This design was run with modified .lib files in place of the original ASAP7 PDK's. Gate delays, capacitances and power were changed (see the excerpt below), so these are not the results of the original ASAP7. The PDK's .lef, .gds and wire RC files are unchanged.

[config.mk]
export PLATFORM = asap7
export DESIGN_NAME = vga_tx_timing
export DESIGN_NICKNAME = d
export VERILOG_FILES = /design/src/rtl/vga_tx_timing.sv
export SDC_FILE = /design/constraint.sdc
export NUM_CORES = 1
export LEC_CHECK = 0
export ABC_AREA = 1
export ABC_CLOCK_PERIOD_IN_PS = 540
export BUFFER_PORTS_ARGS = -buffer_cell BUFx2_ASAP7_75t_R
export CAP_MARGIN = 10
export CORE_ASPECT_RATIO = 1.1
export CORE_MARGIN = 1
export CORE_UTILIZATION = 39
export CORNER = TC
export DETAILED_ROUTE_END_ITERATION = 7
export SYNTH_ARGS = -nofsm -noshare
export SYNTH_HDL_FRONTEND = slang
export SYNTH_SLANG_ARGS = --single-unit
export TC_NLDM_LIB_FILES = /design/modified/asap7sc7p5t_AO_RVT_TT_nldm_211120.lib /design/modified/asap7sc7p5t_INVBUF_RVT_TT_nldm_220122.lib /design/modified/asap7sc7p5t_OA_RVT_TT_nldm_211120.lib /design/modified/asap7sc7p5t_SIMPLE_RVT_TT_nldm_211120.lib /design/modified/asap7sc7p5t_SEQ_RVT_TT_nldm_220123.lib
[constraint.sdc]
# times in ps, capacitances in fF
create_clock -name Clock -period 540 [get_ports Clock]
set_input_delay 108 -clock Clock [delete_from_list [all_inputs] [get_ports Clock]]
set_output_delay 108 -clock Clock [all_outputs]
set_load 1 [all_outputs]
[src/rtl/vga_tx_timing.sv]
// vga_tx_timing: 640x480@60 VGA raster generator (parameterisable).
// Walks the screen with free-running column/line counters. Each counter
// is shadowed by a phase FSM (ACTIVE/FRONT/SYNC/BACK). The FSM publishes
// the pixel request coordinates combinationally. It registers the returned
// pixel together with the syncs and blank, so the output lags the request
// by exactly one clock.
`timescale 1ns/1ps

module vga_tx_timing #(
  parameter int H_ACTIVE = 640,
  parameter int H_FRONT  = 16,
  parameter int H_SYNC   = 96,
  parameter int H_BACK   = 48,
  parameter int V_ACTIVE = 480,
  parameter int V_FRONT  = 10,
  parameter int V_SYNC   = 2,
  parameter int V_BACK   = 33
) (
  input  logic        Clock,
  input  logic        Reset,
  input  logic        display_on,
  input  logic [23:0] RGB,
  output logic [9:0]  ColunaOut,
  output logic [9:0]  LinhaOut,
  output logic        h_sync,
  output logic        v_sync,
  output logic        blank,
  output logic [7:0]  R,
  output logic [7:0]  G,
  output logic [7:0]  B,
  output logic        frame_start
);

  localparam int H_TOTAL = H_ACTIVE + H_FRONT + H_SYNC + H_BACK;
  localparam int V_TOTAL = V_ACTIVE + V_FRONT + V_SYNC + V_BACK;

  // Last count value of each phase; a phase ends when its counter sits here.
  localparam logic [9:0] H_ACT_END  = 10'(H_ACTIVE - 1);
  localparam logic [9:0] H_FP_END   = 10'(H_ACTIVE + H_FRONT - 1);
  localparam logic [9:0] H_SYNC_END = 10'(H_ACTIVE + H_FRONT + H_SYNC - 1);
  localparam logic [9:0] H_LAST     = 10'(H_TOTAL - 1);
  localparam logic [9:0] V_ACT_END  = 10'(V_ACTIVE - 1);
  localparam logic [9:0] V_FP_END   = 10'(V_ACTIVE + V_FRONT - 1);
  localparam logic [9:0] V_SYNC_END = 10'(V_ACTIVE + V_FRONT + V_SYNC - 1);
  localparam logic [9:0] V_LAST     = 10'(V_TOTAL - 1);

  localparam logic [1:0] ST_ACTIVE = 2'd0;
  localparam logic [1:0] ST_FRONT  = 2'd1;
  localparam logic [1:0] ST_SYNC   = 2'd2;
  localparam logic [1:0] ST_BACK   = 2'd3;

  logic       r_run;       // low only until the first edge after reset
  logic [9:0] r_hcnt;
  logic [9:0] r_vcnt;
  logic [1:0] r_h_state;
  logic [1:0] r_v_state;

  logic       r_h_sync;
  logic       r_v_sync;
  logic       r_blank;
  logic [7:0] r_r;
  logic [7:0] r_g;
  logic [7:0] r_b;
  logic       r_frame_start;

  logic       w_h_wrap;
  logic       w_v_wrap;
  logic       w_visible;
  logic [1:0] w_h_state_next;
  logic [1:0] w_v_state_next;

  assign w_h_wrap  = (r_hcnt == H_LAST);
  assign w_v_wrap  = (r_vcnt == V_LAST);
  assign w_visible = (r_h_state == ST_ACTIVE) && (r_v_state == ST_ACTIVE);

  // Horizontal phase FSM: advance when the column reaches the end of a phase.
  always_comb begin
    // NOTE: default assignment first so no path leaves the output unassigned (no latch).
    w_h_state_next = r_h_state;
    case (r_h_state)
      ST_ACTIVE: if (r_hcnt == H_ACT_END)  w_h_state_next = ST_FRONT;
      ST_FRONT:  if (r_hcnt == H_FP_END)   w_h_state_next = ST_SYNC;
      ST_SYNC:   if (r_hcnt == H_SYNC_END) w_h_state_next = ST_BACK;
      default:   if (w_h_wrap)             w_h_state_next = ST_ACTIVE;
    endcase
  end

  // Vertical phase FSM: same phase order, evaluated on the line counter.
  always_comb begin
    w_v_state_next = r_v_state;
    case (r_v_state)
      ST_ACTIVE: if (r_vcnt == V_ACT_END)  w_v_state_next = ST_FRONT;
      ST_FRONT:  if (r_vcnt == V_FP_END)   w_v_state_next = ST_SYNC;
      ST_SYNC:   if (r_vcnt == V_SYNC_END) w_v_state_next = ST_BACK;
      default:   if (w_v_wrap)             w_v_state_next = ST_ACTIVE;
    endcase
  end

  // Raster counters and phase states; the first edge after reset only arms
  // the raster so that pixel (0,0) is requested for a full clock.
  always_ff @(posedge Clock or posedge Reset) begin
    if (Reset) begin
      // NOTE: non-blocking assignments for all clocked state so every flop samples pre-edge values.
      r_run     <= 1'b0;
      r_hcnt    <= '0;
      r_vcnt    <= '0;
      r_h_state <= ST_ACTIVE;
      r_v_state <= ST_ACTIVE;
    end else if (!r_run) begin
      r_run <= 1'b1;
    end else begin
      r_hcnt    <= w_h_wrap ? '0 : r_hcnt + 10'd1;
      r_h_state <= w_h_state_next;
      if (w_h_wrap) begin
        r_vcnt    <= w_v_wrap ? '0 : r_vcnt + 10'd1;
        r_v_state <= w_v_state_next;
      end
    end
  end

  // Output stage: pixel, syncs, blank and frame marker registered together.
  always_ff @(posedge Clock or posedge Reset) begin
    if (Reset) begin
      r_h_sync      <= 1'b1;
      r_v_sync      <= 1'b1;
      r_blank       <= 1'b0;
      r_r           <= '0;
      r_g           <= '0;
      r_b           <= '0;
      r_frame_start <= 1'b0;
    end else if (r_run) begin
      r_h_sync      <= (r_h_state != ST_SYNC);
      r_v_sync      <= (r_v_state != ST_SYNC);
      r_blank       <= w_visible;
      r_r           <= (w_visible && display_on) ? RGB[23:16] : 8'h00;
      r_g           <= (w_visible && display_on) ? RGB[15:8]  : 8'h00;
      r_b           <= (w_visible && display_on) ? RGB[7:0]   : 8'h00;
      r_frame_start <= (r_hcnt == 10'd0) && (r_vcnt == 10'd0);
    end
  end

  // Request coordinates are only meaningful inside the visible area.
  assign ColunaOut   = w_visible ? r_hcnt : 10'd0;
  assign LinhaOut    = w_visible ? r_vcnt : 10'd0;

  assign h_sync      = r_h_sync;
  assign v_sync      = r_v_sync;
  assign blank       = r_blank;
  assign R           = r_r;
  assign G           = r_g;
  assign B           = r_b;
  assign frame_start = r_frame_start;

endmodule
[asap7_excerpts/config.mk]
# Excerpt of asap7/config.mk
# A value set with ?= is a default, which the design's own settings replace.
export DONT_USE_CELLS          = *x1p*_ASAP7* *xp*_ASAP7*
export DONT_USE_CELLS          += SDF* ICG*
export MIN_ROUTING_LAYER       ?= M2
export MIN_CLK_ROUTING_LAYER   ?= M4
export MAX_ROUTING_LAYER       ?= M7
[asap7_excerpts/tech.lef]
# Excerpt of asap7/lef/asap7_tech_1x_201209.lef
LAYER M1
  TYPE ROUTING ;
  DIRECTION VERTICAL ;
  PITCH 0.036 ;
  WIDTH 0.018 ;
END M1
LAYER M2
  TYPE ROUTING ;
  DIRECTION HORIZONTAL ;
  WIDTH 0.018 ;
  PITCH 0.045 0.036 ;
END M2
LAYER M3
  TYPE ROUTING ;
  DIRECTION VERTICAL ;
  PITCH 0.036 ;
  WIDTH 0.018 ;
END M3
LAYER M4
  TYPE ROUTING ;
  DIRECTION HORIZONTAL ;
  PITCH 0.048 ;
  WIDTH 0.024 ;
END M4
LAYER M5
  TYPE ROUTING ;
  DIRECTION VERTICAL ;
  PITCH 0.048 ;
  WIDTH 0.024 ;
END M5
LAYER M6
  TYPE ROUTING ;
  DIRECTION HORIZONTAL ;
  PITCH 0.064 ;
  WIDTH 0.032 ;
END M6
LAYER M7
  TYPE ROUTING ;
  DIRECTION VERTICAL ;
  PITCH 0.064 ;
  WIDTH 0.032 ;
  TYPE ROUTING ;
  DIRECTION VERTICAL ;
END M7
# Excerpt of asap7/lef/asap7sc7p5t_28_R_1x_220121a.lef
SITE asap7sc7p5t
  CLASS CORE ;
  SIZE 0.054 BY 0.270 ;
END asap7sc7p5t
[asap7_excerpts/setRC.tcl]
# Excerpt of asap7/setRC.tcl
# kohm/um and fF/um, for estimates until the routed wires are extracted.
set_layer_rc -layer M2 -resistance 4.62311E-02 -capacitance 1.84542E-01
set_layer_rc -layer M3 -resistance 3.63251E-02 -capacitance 1.53955E-01
set_layer_rc -layer M4 -resistance 2.03083E-02 -capacitance 1.89434E-01
set_layer_rc -layer M5 -resistance 1.93005E-02 -capacitance 1.71593E-01
set_layer_rc -layer M6 -resistance 1.18619E-02 -capacitance 1.76146E-01
set_layer_rc -layer M7 -resistance 1.25311E-02 -capacitance 1.47030E-01
set_wire_rc -signal -resistance 3.23151E-02 -capacitance 1.73323E-01
set_wire_rc -clock -resistance 5.13971E-02 -capacitance 1.44549E-01
[asap7_excerpts/modified/cells.lib]
/* modified .lib: these are not the original PDK's values */
/* Excerpt of the modified library that the flow read. Cells: for some kinds of gate, the type with
   the most total area after synthesis of run 1. Some cells of the worst setup path after layout of
   run 1 are included. Some of that path's arcs have their delay table, with only the index points
   near the path's slews and loads. Further tables are examples, with their first few index points
   only. Units and nominal conditions, the same in each file, are given once. Everything else is
   left out. */
/* /design/modified/asap7sc7p5t_AO_RVT_TT_nldm_211120.lib (modified) */
library (asap7sc7p5t_AO_RVT_TT_nldm_211120) {
  delay_model : table_lookup;
  capacitive_load_unit (1,ff);
  leakage_power_unit : "1pW";
  time_unit : "1ps";
  voltage_unit : "1V";
  nom_voltage : 0.7;
  lu_table_template (delay_template_7x7_x1) {
    variable_1 : input_net_transition;
    variable_2 : total_output_net_capacitance;
  }
  cell (AOI21x1_ASAP7_75t_R) {
    area : 0.11664;
    leakage_power () {
      value : 83.7929;
    }
    pin (Y) {
      direction : output;
      function : "(!A1 * !B) + (!A2 * !B)";
      timing () {
        related_pin : "A1";
        timing_sense : negative_unate;
        timing_type : combinational;
        cell_rise (delay_template_7x7_x1) {
          index_1 ("5, 10");
          index_2 ("0.36, 0.72, 1.44");
          values ( \
            "5.92127, 7.02863, 9.15638", \
            "6.8251, 7.92194, 10.0624" \
          );
        }
      }
    }
    pin (A1) {
      direction : input;
      capacitance : 0.923392;
    }
    pin (A2) {
      direction : input;
      capacitance : 0.79953;
    }
    pin (B) {
      direction : input;
      capacitance : 0.941527;
    }
  }
}
/* /design/modified/asap7sc7p5t_INVBUF_RVT_TT_nldm_220122.lib (modified) */
library (asap7sc7p5t_INVBUF_RVT_TT_nldm_211120) {
  lu_table_template (delay_template_7x7_x1) {
    variable_1 : input_net_transition;
    variable_2 : total_output_net_capacitance;
  }
  cell (BUFx2_ASAP7_75t_R) {
    area : 0.0729;
    pin (Y) {
      direction : output;
      function : "A";
      timing () {
        related_pin : "A";
        timing_sense : positive_unate;
        timing_type : combinational;
        cell_rise (delay_template_7x7_x1) {
          index_1 ("5, 10");
          index_2 ("1.44, 2.88, 5.76");
          values ( \
            "14.911, 17.8304, 23.0911", \
            "16.4762, 19.3343, 24.6914" \
          );
        }
      }
    }
    pin (A) {
      direction : input;
      capacitance : 0.416738;
    }
  }
  cell (BUFx6f_ASAP7_75t_R) {
    area : 0.1458;
    leakage_power () {
      value : 515.683;
    }
    pin (Y) {
      direction : output;
      function : "A";
    }
    pin (A) {
      direction : input;
      capacitance : 0.938239;
    }
  }
  cell (INVx1_ASAP7_75t_R) {
    area : 0.04374;
    leakage_power () {
      value : 52.6936;
    }
    pin (Y) {
      direction : output;
      function : "!A";
    }
    pin (A) {
      direction : input;
      capacitance : 0.657124;
    }
  }
  cell (INVx2_ASAP7_75t_R) {
    area : 0.05832;
    pin (Y) {
      direction : output;
      function : "!A";
      timing () {
        related_pin : "A";
        timing_sense : negative_unate;
        timing_type : combinational;
        cell_rise (delay_template_7x7_x1) {
          index_1 ("5, 10, 20");
          index_2 ("1.44, 2.88, 5.76");
          values ( \
            "6.1688, 8.944, 14.4445", \
            "7.86538, 10.628, 16.0938", \
            "10.5172, 14.0782, 19.7415" \
          );
        }
      }
    }
    pin (A) {
      direction : input;
      capacitance : 1.26438;
    }
  }
}
/* /design/modified/asap7sc7p5t_OA_RVT_TT_nldm_211120.lib (modified) */
library (asap7sc7p5t_OA_RVT_TT_nldm_211120) {
  lu_table_template (delay_template_7x7_x1) {
    variable_1 : input_net_transition;
    variable_2 : total_output_net_capacitance;
  }
  power_lut_template (power_template_7x7_x1) {
    variable_1 : input_transition_time;
    variable_2 : total_output_net_capacitance;
  }
  cell (OAI22x1_ASAP7_75t_R) {
    area : 0.1458;
    leakage_power () {
      value : 207.614;
    }
    pin (Y) {
      direction : output;
      function : "(!A1 * !A2) + (!B1 * !B2)";
      timing () {
        related_pin : "A1";
        timing_sense : negative_unate;
        timing_type : combinational;
        cell_rise (delay_template_7x7_x1) {
          index_1 ("5, 10, 20");
          index_2 ("0.72, 1.44");
          values ( \
            "9.08521, 11.686", \
            "10.1812, 12.7898", \
            "12.1903, 15.0372" \
          );
        }
      }
      internal_power () {
        related_pin : "B2";
        when : "(!A1 * A2 * !B1)";
        rise_power (power_template_7x7_x1) {
          index_1 ("5, 10, 20");
          index_2 ("0.72, 1.44, 2.88");
          values ( \
            "0.271845, 0.272438, 0.273541", \
            "0.267541, 0.267645, 0.270611", \
            "0.263916, 0.265349, 0.267194" \
          );
        }
      }
    }
    pin (A1) {
      direction : input;
      capacitance : 0.995351;
    }
    pin (A2) {
      direction : input;
      capacitance : 1.12363;
    }
    pin (B1) {
      direction : input;
      capacitance : 0.910236;
    }
    pin (B2) {
      direction : input;
      capacitance : 1.04326;
    }
  }
}
/* /design/modified/asap7sc7p5t_SIMPLE_RVT_TT_nldm_211120.lib (modified) */
library (asap7sc7p5t_SIMPLE_RVT_TT_nldm_211120) {
  lu_table_template (delay_template_7x7_x1) {
    variable_1 : input_net_transition;
    variable_2 : total_output_net_capacitance;
  }
  power_lut_template (power_template_7x7_x1) {
    variable_1 : input_transition_time;
    variable_2 : total_output_net_capacitance;
  }
  cell (AND2x2_ASAP7_75t_R) {
    area : 0.08748;
    leakage_power () {
      value : 167.76;
    }
    pin (Y) {
      direction : output;
      function : "(A * B)";
      timing () {
        related_pin : "B";
        timing_sense : positive_unate;
        timing_type : combinational;
        cell_rise (delay_template_7x7_x1) {
          index_1 ("10, 20, 40");
          index_2 ("1.44, 2.88");
          values ( \
            "19.1482, 22.4291", \
            "21.922, 25.1787", \
            "26.5589, 29.8952" \
          );
        }
      }
    }
    pin (A) {
      direction : input;
      capacitance : 0.347995;
    }
    pin (B) {
      direction : input;
      capacitance : 0.378952;
    }
  }
  cell (NAND2x1_ASAP7_75t_R) {
    area : 0.08748;
    leakage_power () {
      value : 125.905;
    }
    pin (Y) {
      direction : output;
      function : "(!A) + (!B)";
      internal_power () {
        related_pin : "B";
        rise_power (power_template_7x7_x1) {
          index_1 ("5, 10");
          index_2 ("0.72, 1.44");
          values ( \
            "0.127971, 0.133061", \
            "0.122936, 0.126925" \
          );
        }
      }
    }
    pin (A) {
      direction : input;
      capacitance : 0.722834;
    }
    pin (B) {
      direction : input;
      capacitance : 0.722942;
    }
  }
  cell (NAND2x2_ASAP7_75t_R) {
    area : 0.1458;
    pin (Y) {
      direction : output;
      function : "(!A) + (!B)";
      timing () {
        related_pin : "B";
        timing_sense : negative_unate;
        timing_type : combinational;
        cell_fall (delay_template_7x7_x1) {
          index_1 ("40, 80, 160");
          index_2 ("1.44, 2.88");
          values ( \
            "8.21633, 10.7518", \
            "10.1981, 13.5848", \
            "12.2919, 16.9385" \
          );
        }
      }
    }
    pin (A) {
      direction : input;
      capacitance : 1.4031;
    }
    pin (B) {
      direction : input;
      capacitance : 1.48885;
    }
  }
  cell (NOR2x1_ASAP7_75t_R) {
    area : 0.08748;
    leakage_power () {
      value : 64.8296;
    }
    pin (Y) {
      direction : output;
      function : "(!A * !B)";
      timing () {
        related_pin : "A";
        timing_sense : negative_unate;
        timing_type : combinational;
        cell_rise (delay_template_7x7_x1) {
          index_1 ("5, 10");
          index_2 ("0.72, 1.44");
          values ( \
            "7.78677, 10.1407", \
            "9.04829, 11.4208" \
          );
        }
      }
    }
    pin (A) {
      direction : input;
      capacitance : 1.07146;
    }
    pin (B) {
      direction : input;
      capacitance : 1.08838;
    }
  }
  cell (OR3x1_ASAP7_75t_R) {
    area : 0.08748;
    leakage_power () {
      value : 140.277;
    }
    pin (Y) {
      direction : output;
      function : "(A) + (B) + (C)";
      timing () {
        related_pin : "A";
        timing_sense : positive_unate;
        timing_type : combinational;
        cell_rise (delay_template_7x7_x1) {
          index_1 ("5, 10, 20");
          index_2 ("0.72, 1.44, 2.88");
          values ( \
            "10.9099, 13.4193, 18.1882", \
            "12.2839, 14.7886, 19.565", \
            "14.6414, 17.1522, 21.9339" \
          );
        }
      }
    }
    pin (A) {
      direction : input;
      capacitance : 0.508698;
    }
    pin (B) {
      direction : input;
      capacitance : 0.475633;
    }
    pin (C) {
      direction : input;
      capacitance : 0.475879;
    }
  }
  cell (TIEHIx1_ASAP7_75t_R) {
    area : 0.04374;
    leakage_power () {
      value : 0.780381;
    }
    pin (H) {
      direction : output;
      function : "1";
    }
  }
  cell (XOR2x2_ASAP7_75t_R) {
    area : 0.16038;
    leakage_power () {
      value : 205.794;
    }
    pin (Y) {
      direction : output;
      function : "(A * !B) + (!A * B)";
      timing () {
        related_pin : "A";
        timing_sense : positive_unate;
        timing_type : combinational;
        when : "!B";
        cell_rise (delay_template_7x7_x1) {
          index_1 ("5, 10");
          index_2 ("1.44, 2.88");
          values ( \
            "20.1577, 23.5763", \
            "21.2133, 24.6296" \
          );
        }
      }
    }
    pin (A) {
      direction : input;
      capacitance : 0.709044;
    }
    pin (B) {
      direction : input;
      capacitance : 0.748464;
    }
  }
}
/* /design/modified/asap7sc7p5t_SEQ_RVT_TT_nldm_220123.lib (modified) */
library (asap7sc7p5t_SEQ_RVT_TT_nldm_220123) {
  lu_table_template (delay_template_7x7) {
    variable_1 : input_net_transition;
    variable_2 : total_output_net_capacitance;
  }
  power_lut_template (passive_power_template_7x1) {
    variable_1 : input_transition_time;
  }
  cell (DFFASRHQNx1_ASAP7_75t_R) {
    area : 0.37908;
    leakage_power () {
      value : 372.236;
    }
    pin (QN) {
      direction : output;
      function : "IQN";
      timing () {
        related_pin : "CLK";
        timing_sense : non_unate;
        timing_type : rising_edge;
        cell_rise (delay_template_7x7) {
          index_1 ("20, 40");
          index_2 ("2.88, 5.76, 11.52, 23.04");
          values ( \
            "38.5516, 46.3084, 59.6728, 84.8886", \
            "41.6174, 49.3763, 62.7275, 88.0297" \
          );
        }
      }
    }
    pin (CLK) {
      direction : input;
      capacitance : 0.407351;
      internal_power () {
        when : "(!D * !RESETN * !SETN * !QN)";
        rise_power (passive_power_template_7x1) {
          index_1 ("5, 10, 20");
          values ( \
            "0.173559, 0.17167, 0.168498" \
          );
        }
      }
    }
    pin (D) {
      direction : input;
      capacitance : 0.494278;
    }
    pin (RESETN) {
      direction : input;
      capacitance : 0.651015;
    }
    pin (SETN) {
      direction : input;
      capacitance : 0.949916;
    }
    ff (IQN,IQNN) {
      clear : "!SETN";
      clocked_on : "CLK";
      next_state : "!D";
      preset : "!RESETN";
    }
  }
}
# results with the modified .lib
== Word level (Yosys, flattened, before mapping) ==
Cells that the tools add are included.
Operators by class
  add/subtract/negate cells: 2
  equal/unequal tests: 20
  mux-type cells: 17
  reductions and logical operators: 12
Operators with widths (number)
  10-bit == test (second input constant): 5
  10-bit two-way mux: 4
  10-bit by 9-bit == test with 1-bit output (second input constant): 3
  8-bit two-way mux: 3
  10-bit by 1-bit adder with 10-bit output (second input constant): 2
  10-bit logical NOT: 2
  2-bit two-way mux: 8
  2-bit inequality test (second input constant): 6
  2-bit one-hot mux with 3 select lines: 2
  4-bit nonzero test: 2
  6-bit AND reduction: 1
  5-bit AND reduction: 1
  2-bit by 1-bit == test with 1-bit output (second input constant): 2
  2-bit == test (second input constant): 2
  2-bit logical NOT: 2
  2-bit by 1-bit inequality test with 1-bit output (second input constant): 2
  1-bit logical AND: 3
  2-bit AND reduction: 1
Storage, ports and cells
  bits in registers: 53
  input bits: 27
  word-level logic and storage cells: 63

== Longest topological paths before layout ==
Gate-level depths: netlist of run 1.
  depth in word-level cells: 4
  gate-level depth with buffers: 11

== Least setup slack after synthesis of run 1 ==
OpenSTA, ideal clock, no wires.
  path type: flip-flop to output port
  start: register r_v_state[0]
  end: output ColunaOut[0]
  data arrival time: 125.5 ps
  path slack: 306.5 ps
  stages on the path, launching flop included: 7
  buffers on the path: 2
  cell sequence: DFFASRHQNx1 > BUFx6f > NAND2x2 > INVx2 > AND3x4 > BUFx2 > AND2x2
On the way
  cells in the longest elaborated chain, start to end: 3
RTL lines
  start: declaration: line 56  | logic [1:0] r_v_state;
  start signal: assignment: line 116  | r_v_state <= w_v_state_next;
  2-bit logical NOT: line 74  | assign w_visible = (r_h_state == ST_ACTIVE) && (r_v_state == ST_ACTIVE);
  1-bit logical AND: line 74
  10-bit two-way mux: line 143  | assign ColunaOut = w_visible ? r_hcnt : 10'd0;
  end: declaration: line 23  | output logic [9:0] ColunaOut,
No other way between the ends.

== Worst setup path in the final report of run 1 ==
  start: register r_v_state[1]
  end: output ColunaOut[9]
The elaborated chain is that of the path after synthesis.

== The excerpt's cells in the synthesized netlist of run 1 ==
Instances and area
  DFFASRHQNx1: number 53, area of all instances 20.091 µm²
  NAND2x1: number 67, area of all instances 5.861 µm²
  OAI22x1: number 25, area of all instances 3.645 µm²
  INVx1: number 63, area of all instances 2.756 µm²
  NOR2x1: number 26, area of all instances 2.274 µm²
  AND2x2: number 25, area of all instances 2.187 µm²
  XOR2x2: number 7, area of all instances 1.123 µm²
  AOI21x1: number 9, area of all instances 1.050 µm²
  BUFx6f: number 6, area of all instances 0.875 µm²
  INVx2: number 12, area of all instances 0.700 µm²
  NAND2x2: number 4, area of all instances 0.583 µm²
  BUFx2: number 6, area of all instances 0.437 µm²
  OR3x1: number 5, area of all instances 0.437 µm²
  TIEHIx1: number 1, area of all instances 0.044 µm²
  types not in the excerpt (20): number 70, area of all instances 9.827 µm²
  all cells: number 379, area of all instances 51.890 µm²

== Cell delays on the worst setup path of the routed design of run 1 ==
Loads are pin plus wire capacitance. Wire resistance can move a delay away from a plain table lookup.
Launch
  path type: flip-flop to output port
  clock arrival at the launching flip-flop: 48.4 ps
Arc by arc
  DFFASRHQNx1: pins CLK->QN, edges rise->rise, input wire delay 0.0 ps, input slew 23.6 ps, load capacitance 6.93 fF, arc delay 49.2 ps, arrival at the output 97.5 ps
  NAND2x2: pins B->Y, edges rise->fall, input wire delay 0.9 ps, input slew 41.6 ps, load capacitance 1.32 fF, arc delay 8.1 ps, arrival at the output 106.5 ps
  INVx2: pins A->Y, edges fall->rise, input wire delay 0.1 ps, input slew 9.1 ps, load capacitance 2.88 fF, arc delay 10.2 ps, arrival at the output 116.8 ps
  AND3x4: pins A->Y, edges rise->rise, input wire delay 0.3 ps, input slew 14.5 ps, load capacitance 14.55 fF, arc delay 37.7 ps, arrival at the output 154.7 ps
  AND2x2: pins B->Y, edges rise->rise, input wire delay 2.7 ps, input slew 39.2 ps, load capacitance 0.54 fF, arc delay 24.3 ps, arrival at the output 181.6 ps
  BUFx2: pins A->Y, edges rise->rise, input wire delay 0.0 ps, input slew 8.0 ps, load capacitance 1.15 fF, arc delay 15.3 ps, arrival at the output 196.9 ps
End of the path
  data arrival time: 197.0 ps
  data required time: 432.0 ps
  path slack: 235.0 ps

# results with the modified .lib
==> metrics.cfg, run 1 <==
[outcome]
status = completed

[cts]
postCtsSetupBuffers = 0
h-tree-depth = 2
clk_latency_ps = 50
cts_tree = done
cts_root_buf = BUFx4
path_clk_slew_ps = 24
cts_inserted_buffers = 5
post_cts_resized = 0
cts_hold_buf = 0
cts.sinks = 53
cts_buffer_depth = 2

[worst_setup_path]
startpoint_type = flop
cp_max_fo = 21
startpoint = r_v_state[1]
crit_path_cell_trace = NAND2x2, INVx2, AND3x4, AND2x2, BUFx2
arrival_ps = 197
r2r_start = r_run
crit_buf_inv = 2
crit_required_ps = 432
path_delay_family = simple AND/OR/NAND/NOR gates
cpPeakStageDelay_ps = 49
critPathSlowestCell = DFFASRHQNx1
path_class = flop to primary output
endpoint_kind = primary output

[placed_design]
port-buffer-count = 74
hpwl_um = 718
post_dp_cell_area_um2 = 59.6
post-place-cells = 573
place_congestion = 0.537

[routing]
wl_m3_um = 432
ant_nets = 0
num_vias = 3327
m4WireLength_um = 89
drt-m2-wl_um = 395
via_per_inst = 5.73
first_pass_iters = 2
finalWirelength_um = 941
drt_iter0_drc = 67
routedWlPerCell_um = 1.62
drc = 0

[worst_hold_path]
hp-start = R[5]
hold_path.class = flop to flop

[floorplanning]
die_area_um2 = 183
ioPinCount = 75
die_h_um = 14.1
rows = 44
core_area_um2 = 130
initial_core_util_pct = 39.8
die_x_um = 13.0

[pwr]
p_int_w = 0.000136
switchingPower_w = 0.000135
switching_share_pct = 49.9
seqPwrFrac_pct = 37.0
ir_worst_vdd_mv = 1.36
powerDensity_nw_per_um2 = 4490
p_comb_share_pct = 44.4
clkPwrFrac_pct = 18.7
p_leak_nw = 50.3

[timing]
min_period_ps = 305
timing.setup.tns_ps = 0
max_slew_margin_pct = 35.7
rsz0062_at_grt = false
hold_violations = 0
setup_viol_count_final = 0
tightest_slew_ps = 206
maxSlewViolCount = 0
fin_crit_sh_pct = 56.5
max_freq_mhz = 3280
whs_ps = 32.5
fin_skew_ps = 3.35

[synth]
syn_area_per_cell_um2 = 0.137
synth_seq_cells = 53
synth_area_leaders = DFFASRHQNx1 39%, NAND2x1 11%, OAI22x1 7.0%
synth_top_area_share_pct = 38.7
synth_cells = 379
seq_area_frac_synth_pct = 38.7
syn_area_um2 = 51.9
yosys_warnings = 1
synth.distinct_cells = 34
synth_area_leader_cell = DFFASRHQNx1

[cells_and_area]
drive_gt1_share_pct = 30.0
syn_to_final_growth_pct = 16.2
final_area_um2 = 60.3
nNetsFinal = 519
area.sequential_um2 = 20.1
final_cells = 581
antennaDiodeCount = 0
fillerInstances = 680
multiInputGateArea_um2 = 25.5

[grt]
grtUsageTotal_pct = 6.42
grt_pass1_vias = 3206
grt_overflow = 0
grt_max_degree = 54
grt_pass1_wl_um = 1530

[job]
max-cap-violations = 0

layout make-up:
| class | count | area share [%] |
|---|---|---|
| inverters | 78 | 6.14 |
| clock inverters | 2 | 0.242 |
| tie cells | 54 | 3.92 |
| flip-flops and latches | 53 | 33.3 |
| repair buffers | 74 | 8.94 |
| clock buffers | 6 | 0.967 |
| multi-input cells | 226 | 42.2 |
| well taps | 88 | 4.25 |
cells by family (layout without fill, tap and decap cells):
group                  count (synthesis)  in the layout  synth area share, %
buffers and inverters                 99            160                 12.1
flip-flops                            53             53                 38.7
AO/OA/AOI/OAI                         54             54                 13.1
other                                  1             54               0.0843
XOR/XNOR                              11             11                 3.51
AND/OR/NAND/NOR                      161            161                 32.5
registers in the layout, indices dropped and copies added (netlist names), 2 cells and up:
register / flops
r_vcnt: 10
r_h_state: 2
r_hcnt: 10
G: 8
R: 8
B: 8
r_v_state: 2
synthesized netlist by cell type, drive strengths merged:
library cell	number
OR3	5
TIEHI	1
DFFASRHQN	53
AOI22	1
XOR2	10
AND2	27
NOR3	1
OAI21	8
INV	78
OAI22	25
AND3	3
NAND2	71
AND4	1
AO21	8
OR4	1
AOI21	9
OA21	3
NAND3	21
BUF	21
XNOR2	1
NOR2	31
routing by layer:
metal  GRT usage, %  share of wire (%)  vias to the layer above
M5             1.58                2.6                        0
M3             12.3                 46                      150
M2             15.5                 42                     1842
M4             2.14                9.5                       22
M6                0                  0                        0
M1                -                  -                     1313
M7                0                  0                        -
path summary, 6_finish.rpt:
check	slack, ps	depth (start not counted)	endpoint
max in group asynchronous	359	2	h_sync
worst max-delay path	235	5	ColunaOut[9]
worst min register to register	33	1	R[5]
min in group asynchronous	119	2	B[2]
worst max register to register	323	6	r_v_state[1]
worst min-delay path	33	1	R[5]
placed cells by master (no fill, tap or decap), types with 7 or more instances in the layout:
master,n
NOR2x1,26
XOR2x2,7
NAND2x1,67
OAI22x1,25
INVx1,62
AO21x1,8
TIEHIx1,54
OAI21x1,8
BUFx2,75
DFFASRHQNx1,53
INVx2,13
AOI21x1,9
NAND3x1,18
AND2x2,25
through the flow:
step | util [%] | power (W) | setup slack (ps)
3_3_place_gp | 45.8 | 0.000223 | 291
2_1_floorplan | - | 0.000205 | 277
6_report | 46.3 | 0.000271 | 235
4_1_cts | 46.3 | 0.000276 | 233
3_5_place_dp | 45.8 | 0.000224 | 288
5_1_grt | 46.3 | 0.000288 | 227
power by group through the flow:
stage | clock network [W] | registers, W | logic, W
after CTS | 0.0000530 | 0.000101 | 0.000122
after global placement | 0 | 0.000102 | 0.000121
after floorplan | 0 | 0.0000918 | 0.000114
after detailed placement | 0 | 0.000102 | 0.000122
final | 0.0000506 | 0.000100 | 0.000120
after global routing | 0.0000557 | 0.000102 | 0.000130
No activity file was read; power rests on OpenSTA's default activity.
==> run 2: changes to the inputs <==
Settings changed: ABC_CLOCK_PERIOD_IN_PS 540 to 270.
Clock period 540 ps to 270 ps, I/O delays scaled along.
# results with the modified .lib
==> run 2 against run 1 <==
Effect of this change:
- clock skew fell by 0.12 ps
- critical path type unchanged
- wire length fell by 2.0%
- worst hold slack worse by 12 ps
- largest cell class unchanged
- total power increased by 110%
- largest power group unchanged
- setup slack worse by 220 ps
- count of clock-buffer cells in the layout grew 2
- via count down 0.99%
- first-iteration DRC count shrank 63%
- combinational power increased by 100%
==> metrics.cfg, run 2 (same netlist as run 1, synthesis figures left out) <==
[grt]
grt_max_degree = 26
grt_pass1_vias = 3199
grtUsageTotal_pct = 6.27
grt_overflow = 0
grt_pass1_wl_um = 1500

[timing]
tightest_slew_ps = 93.7
min_period_ps = 252
rsz0062_at_grt = false
hold_violations = 0
max_freq_mhz = 3970
fin_crit_sh_pct = 93.3
timing.setup.tns_ps = 0
max_slew_margin_pct = 70.7
setup_viol_count_final = 0
fin_skew_ps = 3.24
maxSlewViolCount = 0

[cts]
cts_buffer_depth = 2
cts_inserted_buffers = 5
h-tree-depth = 2
cts_root_buf = BUFx4
cts_hold_buf = 0
cts.sinks = 53
post_cts_resized = 0
postCtsSetupBuffers = 0
cts_tree = done
path_clk_slew_ps = 24
clk_latency_ps = 49

[cells_and_area]
top_regs = r_hcnt: 10 flops, r_vcnt: 10 flops
final_area_um2 = 60.9
mostFrequentLayoutCells = 75 x BUFx2, 67 x NAND2x1, 62 x INVx1, 54 x TIEHIx1, 53 x DFFASRHQNx1
antennaDiodeCount = 0
syn_to_final_growth_pct = 17.3
drive_gt1_share_pct = 30.4
nNetsFinal = 522
final_common_cell = BUFx2

[routing]
first_pass_iters = 3
ant_nets = 0
via_per_inst = 5.64
drt_iter0_drc = 25
finalWirelength_um = 922
drc = 0
routedWlPerCell_um = 1.58
num_vias = 3294

[placed_design]
hpwl_um = 737
post_dp_cell_area_um2 = 59.9
place_congestion = 0.535
port-buffer-count = 74

[worst_setup_path]
path_class = flop to primary output
startpoint_type = flop
crit_required_ps = 216
arrival_ps = 198
cp_max_fo = 21
endpoint_kind = primary output

[floorplanning]
ioPinCount = 75
die_area_um2 = 183
rows = 44
die_h_um = 14.1
core_area_um2 = 130
initial_core_util_pct = 39.8
die_x_um = 13.0

[job]
max-cap-violations = 0

[worst_hold_path]
hold_path.class = primary input to flop

[pwr]
powerDensity_nw_per_um2 = 9190
p_leak_nw = 51.3
ir_worst_vdd_mv = 3.84

[outcome]
status = completed

run 2: changes by cell type in the layout (fill, tap and decap cells not counted):
cell | previous run | this run
BUFx3 | 0 | 3
INVx3 | 4 | 2
BUFx16f | 0 | 1
BUFx4f | 0 | 1
run 2: metal layers:
layer / wire, um / up-vias / GRT usage, % / share of wire (%)
M2: 380 / 1808 / 14.7 / 41
M3: 431 / 141 / 12.3 / 47
M4: 88 / 26 / 2.14 / 9.5
M6: 0 / 0 / 0 / 0
M7: 0 / - / 0 / 0
M5: 22 / 0 / 1.44 / 2.4
M1: - / 1319 / - / -
run 2: final timing paths:
| check | from | end | slack, ps | cells past startpoint |
|---|---|---|---|---|
| min in group asynchronous | Reset | r_h_state[0] | 25 | 2 |
| max reg2reg | r_run | r_v_state[1] | 86 | 6 |
| min | RGB[16] | R[0] | 20 | 3 |
| min reg2reg | G[7] | G[7] | 32 | 1 |
| max in group asynchronous | Reset | R[5] | 186 | 3 |
| max | r_v_state[1] | ColunaOut[4] | 18 | 5 |
run 2: area by class of cell:
class,instances,area [um2]
clock buffer,8,1.02
fill,693,69.4
multi-input combinational,226,25.5
inverter,78,3.70
tie,54,2.36
sequential,53,20.1
tap,88,2.57
timing repair buffer,77,5.66
run 2: metrics by stage:
| step | util [%] | std cells | total power [W] | hold WS [ps] | setup WS (ps) |
|---|---|---|---|---|---|
| after floorplan | - | 432 | 0.000411 | 31.9 | 61.3 |
| after detailed placement | 46.0 | 576 | 0.000448 | 33.0 | 71.5 |
| after global routing | 46.7 | 584 | 0.000594 | 17.8 | 9.49 |
| final | 46.7 | 584 | 0.000559 | 20.3 | 18.0 |
| after global placement | 46.0 | 576 | 0.000446 | 32.8 | 75.7 |
| after CTS | 46.7 | 584 | 0.000569 | 19.3 | 16.3 |
run 2: where the power goes:
| group | leakage, nW | internal, W | total, W | switching [W] |
|---|---|---|---|---|
| clock | 1.65 | 0.0000532 | 0.000119 | 0.0000656 |
| combinational | 39.2 | 0.0000947 | 0.000241 | 0.000146 |
| sequential | 10.5 | 0.000145 | 0.000200 | 0.0000543 |
run 2: critical path: stages, from the launching register on:
cell	delay [ps]
DFFASRHQNx1	49
NAND2x2	8
INVx2	10
AND3x4	37
AND2x2	25
BUFx2	16
==> run 3: changes to the inputs <==
Settings changed: CORE_UTILIZATION 39 to 51, PLACE_DENSITY set to 0.78.
# results with the modified .lib
==> run 3 against run 2 <==
Effect of this change:
- critical path type unchanged
- non-clock buffer count is 1 lower
- critical path depth stayed put
- highest routed layer unchanged
- sequential share of layout area is 0.44 points higher
- largest cell class unchanged
- clock skew is 3.6 ps higher
- sequential power hardly changed
- clock power is 24% lower
==> metrics.cfg, run 3 (same netlist as run 1, synthesis figures left out) <==
[cells_and_area]
antennaDiodeCount = 0
final_common_cell = BUFx2
fillerInstances = 544
drive_gt1_share_pct = 30.3
top_regs = r_hcnt: 10 flops, r_vcnt: 10 flops
nNetsFinal = 521
syn_to_final_growth_pct = 15.8
final_core_util_pct = 61.3
mostFrequentLayoutCells = 79 x BUFx2, 67 x NAND2x1, 62 x INVx1, 54 x TIEHIx1, 53 x DFFASRHQNx1

[worst_setup_path]
crit_buf_inv = 2
endpoint_kind = primary output
startpoint_type = flop
cp.depth = 5
critPathSlowestCell = DFFASRHQNx1
arrival_ps = 198
crit_path_cell_trace = NAND2x2, INVx2, AND3x4, AND2x2, BUFx2
path_class = flop to primary output
cpPeakStageDelay_ps = 52
crit_required_ps = 216
path_delay_family = simple AND/OR/NAND/NOR gates
ff2ff_path_depth = 6
cp_max_fo = 21

[cts]
cts_buffer_depth = 2
cts_tree = done
path_clk_slew_ps = 40
cts_root_buf = BUFx2
h-tree-depth = 2
postCtsSetupBuffers = 0
cts_inserted_buffers = 5
cts.sinks = 53
clk_latency_ps = 49
cts_hold_buf = 0
post_cts_resized = 0

[placed_design]
hpwl_um = 703
place_congestion = 0.542
port-buffer-count = 74

[outcome]
status = completed

[routing]
ant_nets = 0
routedWlPerCell_um = 1.52
m4WireLength_um = 72
drt-m2-wl_um = 359
drc = 0
first_pass_iters = 2
num_vias = 3273
wl_m3_um = 421
drt_iter0_drc = 48
via_per_inst = 5.73
finalWirelength_um = 869

[floorplanning]
core_area_um2 = 98.1
die_area_um2 = 146
initial_core_util_pct = 52.9
die_x_um = 11.6
ioPinCount = 75
rows = 38
die_h_um = 12.6

[timing]
max_slew_margin_pct = 71.1
timing.setup.tns_ps = 0
setup_viol_count_final = 0
maxSlewViolCount = 0
hold_violations = 0
rsz0062_at_grt = false
fin_skew_ps = 6.82
max_freq_mhz = 3960
fin_crit_sh_pct = 93.5
tightest_slew_ps = 92.4
min_period_ps = 252

[worst_hold_path]
hold_path.class = primary input to flop
min_path_cells = 3

[grt]
grt_overflow = 0
grt_pass1_wl_um = 1490
grtUsageTotal_pct = 7.49
grt_max_degree = 30
grt_pass1_vias = 3248

[pwr]
p_total_w = 0.000531
p_leak_nw = 50.4
powerDensity_nw_per_um2 = 8830
ir_worst_vdd_mv = 3.96

[job]
max-cap-violations = 0

[run 3: worst reg2reg max path, delay by kind of cell, from the launching register on]
family	cells	stage delay (ps)
AOI/OAI and AO/OA	1	11
DFF	1	58
buffers and inverters	2	52
and+or+nand+nor	3	55
[run 3: area by class of cell]
type / instances / area, um2 / area share [%]
multi-input combinational: 226 / 25.5 / 42.4
tie: 54 / 2.36 / 3.93
inverter: 78 / 3.70 / 6.17
clock buffer: 5 / 0.365 / 0.607
sequential: 53 / 20.1 / 33.4
timing repair buffer: 76 / 5.63 / 9.37
tap: 76 / 2.22 / 3.69
clock inverter: 3 / 0.233 / 0.388
[run 3: power by group]
group | switching [W] | internal [W]
logic | 0.000145 | 0.0000946
clock network | 0.0000709 | 0.0000201
registers | 0.0000555 | 0.000145
total | 0.000271 | 0.000259
[run 3: worst paths after layout]
| path | start | to | slack, ps |
|---|---|---|---|
| max in group asynchronous | Reset | h_sync | 161 |
| hold reg to reg | G[6] | G[6] | 31 |
| setup / recovery | r_v_state[1] | LinhaOut[4] | 18 |
| hold / removal | RGB[9] | G[1] | 18 |
| setup reg to reg | r_run | r_v_state[1] | 87 |
| min in group asynchronous | Reset | blank | 30 |
[run 3: stage by stage]
stage | area [um2] | setup WS (ps) | hold slack [ps] | instances
3_3_place_gp | 59.5 | 76.6 | 32.7 | 563
4_1_cts | 60.1 | 17.5 | 16.7 | 571
5_1_grt | 60.1 | 8.13 | 13.2 | 571
3_5_place_dp | 59.5 | 74.0 | 32.9 | 563
6_report | 60.1 | 17.6 | 18.2 | 571
2_1_floorplan | 54.2 | 61.3 | 31.9 | 432
[run 3: metal layers]
| layer | GRT usage, % | vias up | share of wire, % |
|---|---|---|---|
| M3 | 15.2 | 167 | 48 |
| M4 | 1.94 | 22 | 8.3 |
| M6 | 0 | 0 | 0 |
| M1 | - | 1316 | - |
| M5 | 1.44 | 0 | 1.8 |
| M2 | 18.1 | 1768 | 41 |
| M7 | 0 | - | 0 |
